`config.mk`:
```
export PLATFORM = ihp-sg13g2
export DESIGN_NAME = serial_subtractor_ctrl
export DESIGN_NICKNAME = d
export VERILOG_FILES = /design/src/rtl/subtractor_pkg.sv /design/src/rtl/full_subtractor.sv /design/src/rtl/half_subtractor.sv /design/src/rtl/serial_subtractor_ctrl.sv
export SDC_FILE = /design/constraint.sdc
export NUM_CORES = 1
export LEC_CHECK = 0
export BUFFER_PORTS_ARGS = -buffer_cell sg13g2_buf_2
export CAP_MARGIN = 10
export CORE_AREA = 25 25 103 106
export DETAILED_ROUTE_END_ITERATION = 8
export DIE_AREA = 0 0 128 131
export PLACE_DENSITY = 0.82
export REMOVE_ABC_BUFFERS = 1
export SLEW_MARGIN = 5
export SYNTH_ARGS = -nofsm -noshare
export SYNTH_HDL_FRONTEND = slang
export SYNTH_HIERARCHICAL = 1
export SYNTH_SLANG_ARGS = --single-unit
```
`constraint.sdc`:
```
create_clock -name clk -period 3.02 [get_ports clk]
set_clock_uncertainty 0.2 [all_clocks]
set_input_delay 0.453 -clock clk [delete_from_list [all_inputs] [get_ports clk]]
set_output_delay 0.453 -clock clk [all_outputs]
set_load 0.01 [all_outputs]
```
`src/rtl/subtractor_pkg.sv`:
```
// subtractor_pkg
// Shared definitions for the subtractor family: the controller state
// encoding and the default operand width. Other subtractor blocks import
// this package so state values stay consistent across the family.
package subtractor_pkg;

  localparam int DEFAULT_WIDTH = 8;

  typedef enum logic [1:0] {
    IDLE  = 2'd0,
    SHIFT = 2'd1,
    DONE  = 2'd2
  } state_t;

endpackage

```
`src/rtl/full_subtractor.sv`:
```
// full_subtractor
// One-bit full subtractor built from two half subtractors and an OR:
// the first stage computes a - b, the second subtracts the incoming borrow.
// At most one of the two stages can borrow, so OR-ing them gives bout.
// Ports:
//   a, b  : input  operand bits (a is minuend)
//   bin   : input  borrow in
//   diff  : output difference bit
//   bout  : output borrow out
module full_subtractor (
  input  logic a,
  input  logic b,
  input  logic bin,
  output logic diff,
  output logic bout
);

  logic d1;
  logic b1;
  logic b2;

  half_subtractor u_hs0 (
    .a    (a),
    .b    (b),
    .diff (d1),
    .bout (b1)
  );

  half_subtractor u_hs1 (
    .a    (d1),
    .b    (bin),
    .diff (diff),
    .bout (b2)
  );

  assign bout = b1 | b2;

endmodule

```
`src/rtl/half_subtractor.sv`:
```
// half_subtractor
// One-bit half subtractor: diff = a - b, bout set when a borrow is needed.
// Ports:
//   a, b  : input  operand bits (a is minuend)
//   diff  : output difference bit
//   bout  : output borrow out
module half_subtractor (
  input  logic a,
  input  logic b,
  output logic diff,
  output logic bout
);

  assign diff = a ^ b;
  assign bout = ~a & b;

endmodule

```
`src/rtl/serial_subtractor_ctrl.sv`:
```
// serial_subtractor_ctrl
// Bit-serial subtractor controller. Latches a and b on an accepted start,
// then feeds one full_subtractor cell LSB first for WIDTH cycles, carrying
// the borrow in a register. The difference is assembled in a shift register
// and copied to the output registers on the last shift, together with the
// final borrow, followed by a one-cycle done pulse.
// Ports:
//   clk        : input  rising-edge clock
//   rst        : input  asynchronous active-high reset
//   start      : input  request, only looked at in IDLE
//   a, b       : input  WIDTH-bit minuend / subtrahend, captured on accept
//   busy       : output high while shifting
//   done       : output one-cycle pulse when diff/borrow_out are updated
//   diff       : output registered a - b mod 2^WIDTH
//   borrow_out : output final borrow (a < b unsigned)
//   state_dbg  : output current FSM state, for observation only
//
// Handshake: start is a level request; the controller accepts it on any
// rising edge where it is in IDLE and start is high. Requests in SHIFT or
// DONE are dropped, not queued. done marks the single cycle in which a new
// result first appears; diff/borrow_out then hold until the next done.
module serial_subtractor_ctrl
  import subtractor_pkg::*;
#(
  parameter int WIDTH = DEFAULT_WIDTH
) (
  input  logic             clk,
  input  logic             rst,
  input  logic             start,
  input  logic [WIDTH-1:0] a,
  input  logic [WIDTH-1:0] b,
  output logic             busy,
  output logic             done,
  output logic [WIDTH-1:0] diff,
  output logic             borrow_out,
  output state_t           state_dbg
);

  localparam int CNT_W = $clog2(WIDTH);
  localparam logic [CNT_W-1:0] CNT_LAST = CNT_W'(WIDTH - 1);

  state_t             state_q, state_d;
  logic [WIDTH-1:0]   a_sr_q, a_sr_d;
  logic [WIDTH-1:0]   b_sr_q, b_sr_d;
  logic [WIDTH-1:0]   diff_sr_q, diff_sr_d;
  logic [WIDTH-1:0]   diff_q, diff_d;
  logic               br_q, br_d;
  logic               borrow_q, borrow_d;
  logic [CNT_W-1:0]   cnt_q, cnt_d;

  logic cell_d;
  logic cell_bo;

  full_subtractor u_cell (
    .a    (a_sr_q[0]),
    .b    (b_sr_q[0]),
    .bin  (br_q),
    .diff (cell_d),
    .bout (cell_bo)
  );

  always_comb begin
    state_d   = state_q;
    a_sr_d    = a_sr_q;
    b_sr_d    = b_sr_q;
    diff_sr_d = diff_sr_q;
    diff_d    = diff_q;
    br_d      = br_q;
    borrow_d  = borrow_q;
    cnt_d     = cnt_q;

    case (state_q)
      IDLE: begin
        if (start) begin
          a_sr_d    = a;
          b_sr_d    = b;
          diff_sr_d = '0;
          br_d      = 1'b0;
          cnt_d     = '0;
          state_d   = SHIFT;
        end
      end

      SHIFT: begin
        // New bit enters at the MSB so after WIDTH shifts bit 0 holds the LSB.
        diff_sr_d = {cell_d, diff_sr_q[WIDTH-1:1]};
        a_sr_d    = a_sr_q >> 1;
        b_sr_d    = b_sr_q >> 1;
        br_d      = cell_bo;
        cnt_d     = cnt_q + CNT_W'(1);
        // Exit on the last bit so cnt never has to reach WIDTH.
        if (cnt_q == CNT_LAST) begin
          diff_d   = {cell_d, diff_sr_q[WIDTH-1:1]};
          borrow_d = cell_bo;
          state_d  = DONE;
        end
      end

      DONE: begin
        state_d = IDLE;
      end

      default: begin
        state_d = IDLE;
      end
    endcase
  end

  always_ff @(posedge clk or posedge rst) begin
    if (rst) begin
      state_q   <= IDLE;
      a_sr_q    <= '0;
      b_sr_q    <= '0;
      diff_sr_q <= '0;
      diff_q    <= '0;
      br_q      <= 1'b0;
      borrow_q  <= 1'b0;
      cnt_q     <= '0;
    end else begin
      state_q   <= state_d;
      a_sr_q    <= a_sr_d;
      b_sr_q    <= b_sr_d;
      diff_sr_q <= diff_sr_d;
      diff_q    <= diff_d;
      br_q      <= br_d;
      borrow_q  <= borrow_d;
      cnt_q     <= cnt_d;
    end
  end

  // Status outputs decode the state register directly, so they are glitch-free
  // and busy/done are mutually exclusive by construction.
  assign busy       = (state_q == SHIFT);
  assign done       = (state_q == DONE);
  assign diff       = diff_q;
  assign borrow_out = borrow_q;
  assign state_dbg  = state_q;

endmodule

```
==> results.py, run 1 <==
metrics = {
    "floorplan": {
        "die_x_um": 128,
        "core_um2": 6130,
        "die_y_um": 131,
        "rows": 21,
        "ioPinCount": 32,
        "dieArea_um2": 16800,
        "start_util": 0.505,
        "nWellTaps": 0,
    },
    "synthesis": {
        "avgSynthCellArea_um2": 24.0,
        "ys_warn_count": 6,
        "synthCells": 129,
        "yosys-top-cells-area": "dfrbpq_1 60%, mux2_1 19%, mux2_2 3.9%",
        "synthesis.area_um2": 3100,
        "yosysSeqAreaShare": 0.601,
        "ys_seq_elements": 38,
        "synth_top_area_share": 0.601,
        "synth_cell_types": 20,
        "synth_top_area_cell": "dfrbpq_1",
    },
    "layout": {
        "antenna_cells": 0,
        "final_cell_mix": "38 x dfrbpq_1, 32 x mux2_1, 31 x buf_2",
        "multi_input_area_um2": 1030,
        "fin_nets": 196,
        "syn2layout_area_growth_pct": 12.2,
        "final_layout_size_suffix_gt1_frac": 0.271,
        "fillers": 333,
        "layout_commonest_cell": "dfrbpq_1",
        "regArea_um2": 1860,
    },
    "clock_network": {
        "cts-root-buf": "buf_4",
        "htreeDepth": 3,
        "clkLatencyLatePin_ps": 220,
        "ctsLongestPathBuffers": 2,
        "cts.sinks": 38,
        "cts_made_buffers": 9,
        "hold_buffers": 0,
        "cts-resized-gates": 0,
        "clk_pin_slew_ps": 40,
        "post-cts-setup-buffer-count": 0,
        "cts_tree": "built",
    },
    "timing": {
        "rsz0062_at_grt": "no",
        "fin_setup_tns_ps": 0,
        "tightest_slew_ps": 271,
        "period_needed_ps": 1540,
        "drv_fanout": 0,
        "max_freq_mhz": 650,
        "finalHoldViolCount": 0,
        "slew_headroom": 0.892,
        "drv_slew": 0,
        "setup_viol": 0,
        "fin_crit_sh": 0.509,
    },
    "critical_path": {
        "max_stage_delay_ps": 280,
        "slowest_stage": "o21ai_1",
        "crit_family": "buffers and inverters",
        "cp.required_ps": 2920,
        "worstSetupStartpointType": "flip-flop",
        "end_kind": "flip-flop",
        "crit_fanout": 8,
        "critPathBufInv": 2,
        "arrival_ps": 1440,
        "critPathKind": "reg2reg",
        "cpMostUsedCell": "buf_1",
        "crit_chain": "o21ai_1 > buf_1 > buf_1 > mux2_1",
    },
    "drt": {
        "viasPerCell": 6.08,
        "route.detailed.drc": 0,
        "firstDrtPassIters": 4,
        "avgRoutedWirePerCell_um": 26.4,
        "drt_iter0_drc": 49,
        "wl_um": 4670,
        "vias": 1076,
        "ant_nets": 0,
    },
    "placement": {
        "port_buffers": 31,
        "dp_hpwl_um": 3670,
        "place_congestion": 0.482,
    },
    "status": {
        "status": "finished clean",
    },
    "global_routing": {
        "grt_pass1_vias": 1155,
        "track_usage": 0.0408,
        "antenna_found_initial": 0,
        "gr-total-overflow": 0,
        "grt_pass1_wl_um": 7480,
        "grt_max_degree": 9,
    },
    "power": {
        "p_per_area_nw_per_um2": 505,
        "p_leak_nw": 185,
        "ir_drop_mv": 3.29,
        "total_power_mw": 1.76,
    },
    "worst_hold_path": {
        "hp-class": "reg2reg",
    },
    "flow_run": {
        "maxCapViolations": 0,
    },
}
-- worst reg2reg max path, stage by stage, from the launching register on --
cell and delay (ps):
dfrbpq_1 250, o21ai_1 280, buf_1 240, buf_1 250
mux2_1 210
-- final cells by class --
type,instances,area share
timing repair buffer,43,0.106
clock buffer,9,0.0376
inverter,13,0.0209
sequential,38,0.535
clock inverter,2,0.00313
multi-input combinational,72,0.297
-- per-stage QoR --
| step | util | setup WS, ps | hold WS (ps) | instance area [µm²] | std cells |
|---|---|---|---|---|---|
| finish | 0.567 | 1480 | 101 | 3480 | 177 |
| global route | 0.567 | 1370 | 115 | 3480 | 177 |
| CTS | 0.567 | 1470 | 105 | 3480 | 177 |
| detailed placement | 0.544 | 1240 | 92.1 | 3340 | 166 |
| global placement | 0.544 | 1300 | 89.8 | 3340 | 166 |
| floorplan | - | 1130 | 71.4 | 2970 | 123 |
-- synth_stat cells --
cell type	count
dfrbpq_1	38
mux2_1	32
inv_1	12
a22oi_1	11
mux2_2	6
o21ai_1	6
nor2_1	4
nand2_1	3
nor2b_1	3
buf_4	2
buf_8	2
xor2_1	2
a21oi_1	1
buf_16	1
buf_2	1
inv_2	1
nand2b_2	1
nand3_1	1
nand4_1	1
or2_1	1
-- metal layers --
layer	global-route usage	vias up	wire length [µm]
Metal5	0	-	0
Metal3	0.0608	10	1940
Metal1	-	577	-
Metal4	0	0	40
Metal2	0.107	489	2690
-- worst paths after layout --
check | start | to | slack [ps] | cells after the start
min in group asynchronous | rst | diff_sr_q[4] | 330 | 2
min | cnt_q[2] | cnt_q[2] | 100 | 1
max reg2reg | state_dbg[0] | a_sr_q[1] | 1480 | 4
max in group asynchronous | rst | b_sr_q[3] | 1570 | 5
min reg2reg | cnt_q[2] | cnt_q[2] | 100 | 1
max | state_dbg[0] | a_sr_q[1] | 1480 | 4
-- power by group --
part | internal (mW) | switching (mW) | total (mW)
clock network | 0.111 | 0.107 | 0.219
logic | 0.287 | 0.188 | 0.475
registers | 0.975 | 0.0884 | 1.06
-- sequential cells by signal (all words and copies together), names as in the netlist --
signal,cells
b_sr_q,8
borrow_out,1
a_sr_q,8
br_q,1
state_dbg,2
cnt_q,3
diff,8
diff_sr_q,7
-- logic make-up (layout without fill, tap and decap cells) --
family                    Yosys count  after routing  synth area share
AOI/OAI and AO/OA                  18             18            0.0590
xor gates and xnor gates            2              2           0.00937
and+or+nand+nor                    14             14            0.0392
buffers and inverters              19             67            0.0656
DFF                                38             38             0.601
muxes                              38             38             0.226
Note: power is estimated with default switching activity, not from simulation.
==> run 2, diff against run 1 <==
Clock period 3.02 ns to 1.53 ns, I/O delays scaled along.
==> run 2 against run 1 <==
  * Sequential share of layout area decreased by 0.74 points
  * Clock power is 95% higher
  * Setup slack got worse by 1300 ps
  * Die area unchanged
  * Sequential cell count unchanged
  * Register-to-register slack lost 1300 ps
  * Sequential power rose by 99%
  * Largest cell class unchanged
==> results.py, run 2 (synthesis results as in run 1) <==
metrics = {
    "clock_network": {
        "cts_tree": "built",
        "cts_made_buffers": 9,
        "cts.sinks": 38,
        "hold_buffers": 0,
        "clkLatencyLatePin_ps": 220,
        "cts-root-buf": "buf_4",
        "post-cts-setup-buffer-count": 0,
        "cts-resized-gates": 0,
        "ctsLongestPathBuffers": 2,
        "htreeDepth": 3,
        "clk_pin_slew_ps": 40,
    },
    "layout": {
        "layout_commonest_cell": "dfrbpq_1",
        "antenna_cells": 0,
        "syn2layout_area_growth_pct": 13.8,
        "final_layout_size_suffix_gt1_frac": 0.286,
        "final_cell_mix": "38 x dfrbpq_1, 34 x buf_2, 32 x mux2_1",
        "fin_nets": 201,
        "fillers": 322,
        "fin_area_um2": 3530,
    },
    "timing": {
        "fin_setup_tns_ps": 0,
        "drv_fanout": 0,
        "max_freq_mhz": 745,
        "slew_headroom": 0.909,
        "setup_viol": 0,
        "rsz0062_at_grt": "no",
        "tightest_slew_ps": 228,
        "period_needed_ps": 1340,
        "fin_crit_sh": 0.878,
        "finalHoldViolCount": 0,
        "drv_slew": 0,
    },
    "placement": {
        "dpl_cell_area_um2": 3390,
        "dp_hpwl_um": 3810,
        "place_congestion": 0.486,
        "port_buffers": 31,
    },
    "global_routing": {
        "antenna_found_initial": 0,
        "grt_max_degree": 9,
        "track_usage": 0.0422,
        "gr-total-overflow": 0,
        "grt_pass1_wl_um": 7650,
        "grt_pass1_vias": 1179,
    },
    "drt": {
        "route.detailed.drc": 0,
        "viasPerCell": 6.01,
        "firstDrtPassIters": 4,
        "wl_metal2_um": 2860,
        "wl_metal3_um": 1990,
        "vias": 1094,
        "dr.max_layer_used": "Metal4",
        "drt_iter0_drc": 36,
        "route.metal4.wl_um": 45,
        "avgRoutedWirePerCell_um": 26.9,
        "wl_um": 4890,
        "ant_nets": 0,
    },
    "floorplan": {
        "rows": 21,
        "core_um2": 6130,
        "die_x_um": 128,
        "nWellTaps": 0,
        "ioPinCount": 32,
        "die_y_um": 131,
        "dieArea_um2": 16800,
        "start_util": 0.505,
    },
    "power": {
        "p_per_area_nw_per_um2": 991,
        "switching_share": 0.222,
        "p_leak_nw": 185,
        "seq_power_share": 0.603,
        "p_clk_frac": 0.122,
        "p_int_mw": 2.72,
        "ir_drop_mv": 5.92,
        "combPwrFrac": 0.275,
        "p_sw_mw": 0.774,
    },
    "critical_path": {
        "end_kind": "output port",
        "slowest_stage": "dfrbpq_1",
        "arrival_ps": 910,
        "max_stage_delay_ps": 240,
        "cp.required_ps": 1100,
        "crit_family": "flip-flops",
        "crit_chain": "nand2b_2 > inv_2 > buf_2",
        "crit_fanout": 8,
        "critPathBufInv": 2,
        "worstSetupStartpointType": "flip-flop",
        "critPathKind": "reg2out",
    },
    "status": {
        "status": "finished clean",
    },
    "worst_hold_path": {
        "hp-class": "in2reg",
    },
    "flow_run": {
        "maxCapViolations": 0,
    },
}
## run 2: changes by cell type in the layout (fill, tap and decap cells not counted)
cell and delta:
buf_2 +3, buf_1 +1, buf_4 +1
## run 2: area by class of cell
class	count	area, µm²	share of cell area
clock inverter	2	10.9	0.00309
sequential	38	1860	0.528
clock buffer	9	131	0.0370
inverter	13	72.6	0.0206
timing repair buffer	48	417	0.118
multi-input combinational	72	1030	0.293
## run 2: final timing paths
kind	startpoint	end	slack, ps	cells after the start
max	state_dbg[1]	busy	190	3
max in group asynchronous	rst	cnt_q[2]	640	4
min in group asynchronous	rst	a_sr_q[0]	150	2
max reg2reg	state_dbg[0]	diff[6]	190	4
min	a[7]	a_sr_q[7]	30	3
min reg2reg	a_sr_q[7]	a_sr_q[7]	120	2
## run 2: power groups by stage
stage / Sequential, mW / Clock [mW] / Combinational, mW
final: 2.11 / 0.427 / 0.961
after global routing: 2.14 / 0.478 / 1.06
after CTS: 2.11 / 0.440 / 0.977
after detailed placement: 2.12 / 0 / 0.963
after global placement: 2.11 / 0 / 0.932
after floorplan: 2.09 / 0 / 0.698
## run 2: layer usage
metal   up-vias  track usage
Metal4        0            0
Metal1      587            -
Metal5        -            0
Metal3       15       0.0595
Metal2      492        0.115
## run 2: stage by stage
stage          total power, mW  worst slack (ps)  hold slack (ps)  utilization  cells
3_3_place_gp              3.04               252             85.7        0.552    171
5_1_grt                   3.68              62.4             26.1        0.575    182
6_report                  3.49               187             27.7        0.575    182
2_1_floorplan             2.79              -185             71.4            -    123
3_5_place_dp              3.09               187             95.1        0.552    171
4_1_cts                   3.53               166             18.7        0.575    182
## run 2: tightest hold or removal path, delay by kind of cell
kind,cells,cell delay (ps)
AOI/OAI and AO/OA,2,130
buffers and inverters,1,60
==> run 3, diff against run 2 <==
==> constraint.sdc (replaced) <==
create_clock -name clk -period 1.53 [get_ports clk]
set_clock_uncertainty 0.2 [all_clocks]
set_input_delay 0.306 -clock clk [delete_from_list [all_inputs] [get_ports clk]]
set_output_delay 0.306 -clock clk [all_outputs]
set_load 0.01 [all_outputs]
==> run 3 against run 2 <==
  * Sequential cell count unchanged
  * Cell count down 0.55%
  * Global-route usage up 0.15 points
  * Non-clock buffer count down 1
  * Maximum frequency down 4.5%
  * Clock power up 4%
  * First-iteration DRC count up 56%
  * Critical path depth unchanged
  * Combinational power up 2.4%
  * Register-to-register slack about the same
  * Power up 0.96%
  * Routed wire length up 3.3%
==> results.py, run 3 (synthesis results as in run 1) <==
metrics = {
    "status": {
        "status": "finished clean",
    },
    "critical_path": {
        "timing.rr.start": "state_dbg[0]",
        "worstRegToRegCells": 4,
        "crit_family": "flip-flops",
        "arrival_ps": 900,
        "end_kind": "output port",
        "worstSetupStartpointType": "flip-flop",
        "crit_start": "state_dbg[0]",
        "r2r-end": "diff[4]",
        "max_stage_delay_ps": 280,
        "rrSetupSlack_ps": 200,
        "critPathBufInv": 2,
        "cp.required_ps": 1020,
        "crit_chain": "nand2b_2 > inv_2 > buf_2",
        "critPathKind": "reg2out",
        "critPathCapture": "busy",
        "slowest_stage": "dfrbpq_1",
        "critical_path_cell_count": 3,
        "crit_fanout": 8,
    },
    "clock_network": {
        "cts-root-buf": "buf_4",
        "clk_pin_slew_ps": 40,
        "cts_made_buffers": 9,
        "cts-resized-gates": 0,
        "ctsLongestPathBuffers": 2,
        "cts.sinks": 38,
        "clkLatencyLatePin_ps": 220,
        "cts_tree": "built",
        "hold_buffers": 0,
        "htreeDepth": 3,
        "post-cts-setup-buffer-count": 0,
    },
    "floorplan": {
        "nWellTaps": 0,
        "ioPinCount": 32,
        "die_y_um": 131,
        "die_x_um": 128,
        "dieArea_um2": 16800,
        "start_util": 0.505,
        "rows": 21,
        "core_um2": 6130,
    },
    "timing": {
        "fin_crit_sh": 0.918,
        "drv_slew": 0,
        "tightest_slew_ps": 237,
        "drv_fanout": 0,
        "fin_setup_tns_ps": 0,
        "max_freq_mhz": 712,
        "holdWs_ps": 106,
        "setup_viol": 0,
        "period_needed_ps": 1410,
        "slew_headroom": 0.905,
        "rsz0062_at_grt": "no",
        "finalHoldViolCount": 0,
    },
    "drt": {
        "viasPerCell": 5.97,
        "route.detailed.drc": 0,
        "drt_iter0_drc": 56,
        "wl_um": 5060,
        "firstDrtPassIters": 4,
        "vias": 1081,
        "avgRoutedWirePerCell_um": 27.9,
        "ant_nets": 0,
    },
    "layout": {
        "fin_nets": 200,
        "antenna_cells": 0,
        "fin_area_um2": 3530,
        "final_cell_mix": "38 x dfrbpq_1, 33 x buf_2, 32 x mux2_1",
        "fillers": 307,
        "syn2layout_area_growth_pct": 13.8,
        "utilization": 0.575,
        "layout_commonest_cell": "dfrbpq_1",
        "final_layout_size_suffix_gt1_frac": 0.282,
    },
    "power": {
        "p_per_area_nw_per_um2": 1000,
        "ir_drop_mv": 5.05,
        "p_leak_nw": 187,
    },
    "worst_hold_path": {
        "hp-class": "in2reg",
    },
    "global_routing": {
        "gr-total-overflow": 0,
        "use_metal3": 0.0586,
        "grt_util_metal4": 0,
        "grt_max_degree": 9,
        "track_usage": 0.0436,
        "grt_pass1_wl_um": 7960,
        "use_metal2": 0.122,
        "grt.busiest_layer": "Metal2",
        "antenna_found_initial": 0,
        "grt_pass1_vias": 1160,
    },
    "placement": {
        "dpl_cell_area_um2": 3390,
        "port_buffers": 31,
        "dp_hpwl_um": 3950,
        "place_congestion": 0.468,
    },
    "flow_run": {
        "maxCapViolations": 0,
    },
}
[run 3: worst min-delay path by stage]
| stage | start | end | slack (ps) | depth (start not counted) |
|---|---|---|---|---|
| 6_report | a[7] | a_sr_q[7] | 110 | 3 |
| 5_1_grt | a[7] | a_sr_q[7] | 100 | 3 |
| 4_1_cts | a[7] | a_sr_q[7] | 100 | 3 |
| 3_5_place_dp | cnt_q[2] | cnt_q[2] | 90 | 1 |
| 3_3_place_gp | cnt_q[2] | cnt_q[2] | 90 | 1 |
| 2_1_floorplan | cnt_q[2] | cnt_q[2] | 70 | 1 |
[run 3: routing by layer]
| metal | vias up | wire length [µm] | part of all wire |
|---|---|---|---|
| Metal1 | 585 | - | - |
| Metal3 | 12 | 1930 | 0.38 |
| Metal4 | 0 | 37 | 0.0073 |
| Metal2 | 484 | 3090 | 0.61 |
| Metal5 | - | 0 | 0 |
[run 3: power by group]
part,switching [mW],internal (mW)
Sequential,0.177,1.92
Combinational,0.394,0.590
Clock,0.223,0.219
[run 3: per-stage QoR]
stage / total power [mW] / setup WS (ps) / cells
global route: 3.71 / 51.8 / 181
detailed placement: 3.11 / 213 / 170
CTS: 3.55 / 123 / 181
global placement: 3.04 / 246 / 170
finish: 3.53 / 125 / 181
floorplan: 2.79 / -213 / 123
[run 3: layout make-up]
class                      instances  area (µm²)  area share
sequential                        38        1860       0.528
multi-input combinational         72        1030       0.293
clock inverter                     2        10.9     0.00309
timing repair buffer              47         417       0.118
inverter                          13        72.6      0.0206
clock buffer                       9         131      0.0370
[run 3: worst reg2reg max path: stages (launching register included)]
cell      delay [ps]
dfrbpq_1         280
nand4_1          200
nor2_1           130
buf_1            200
mux2_1           200
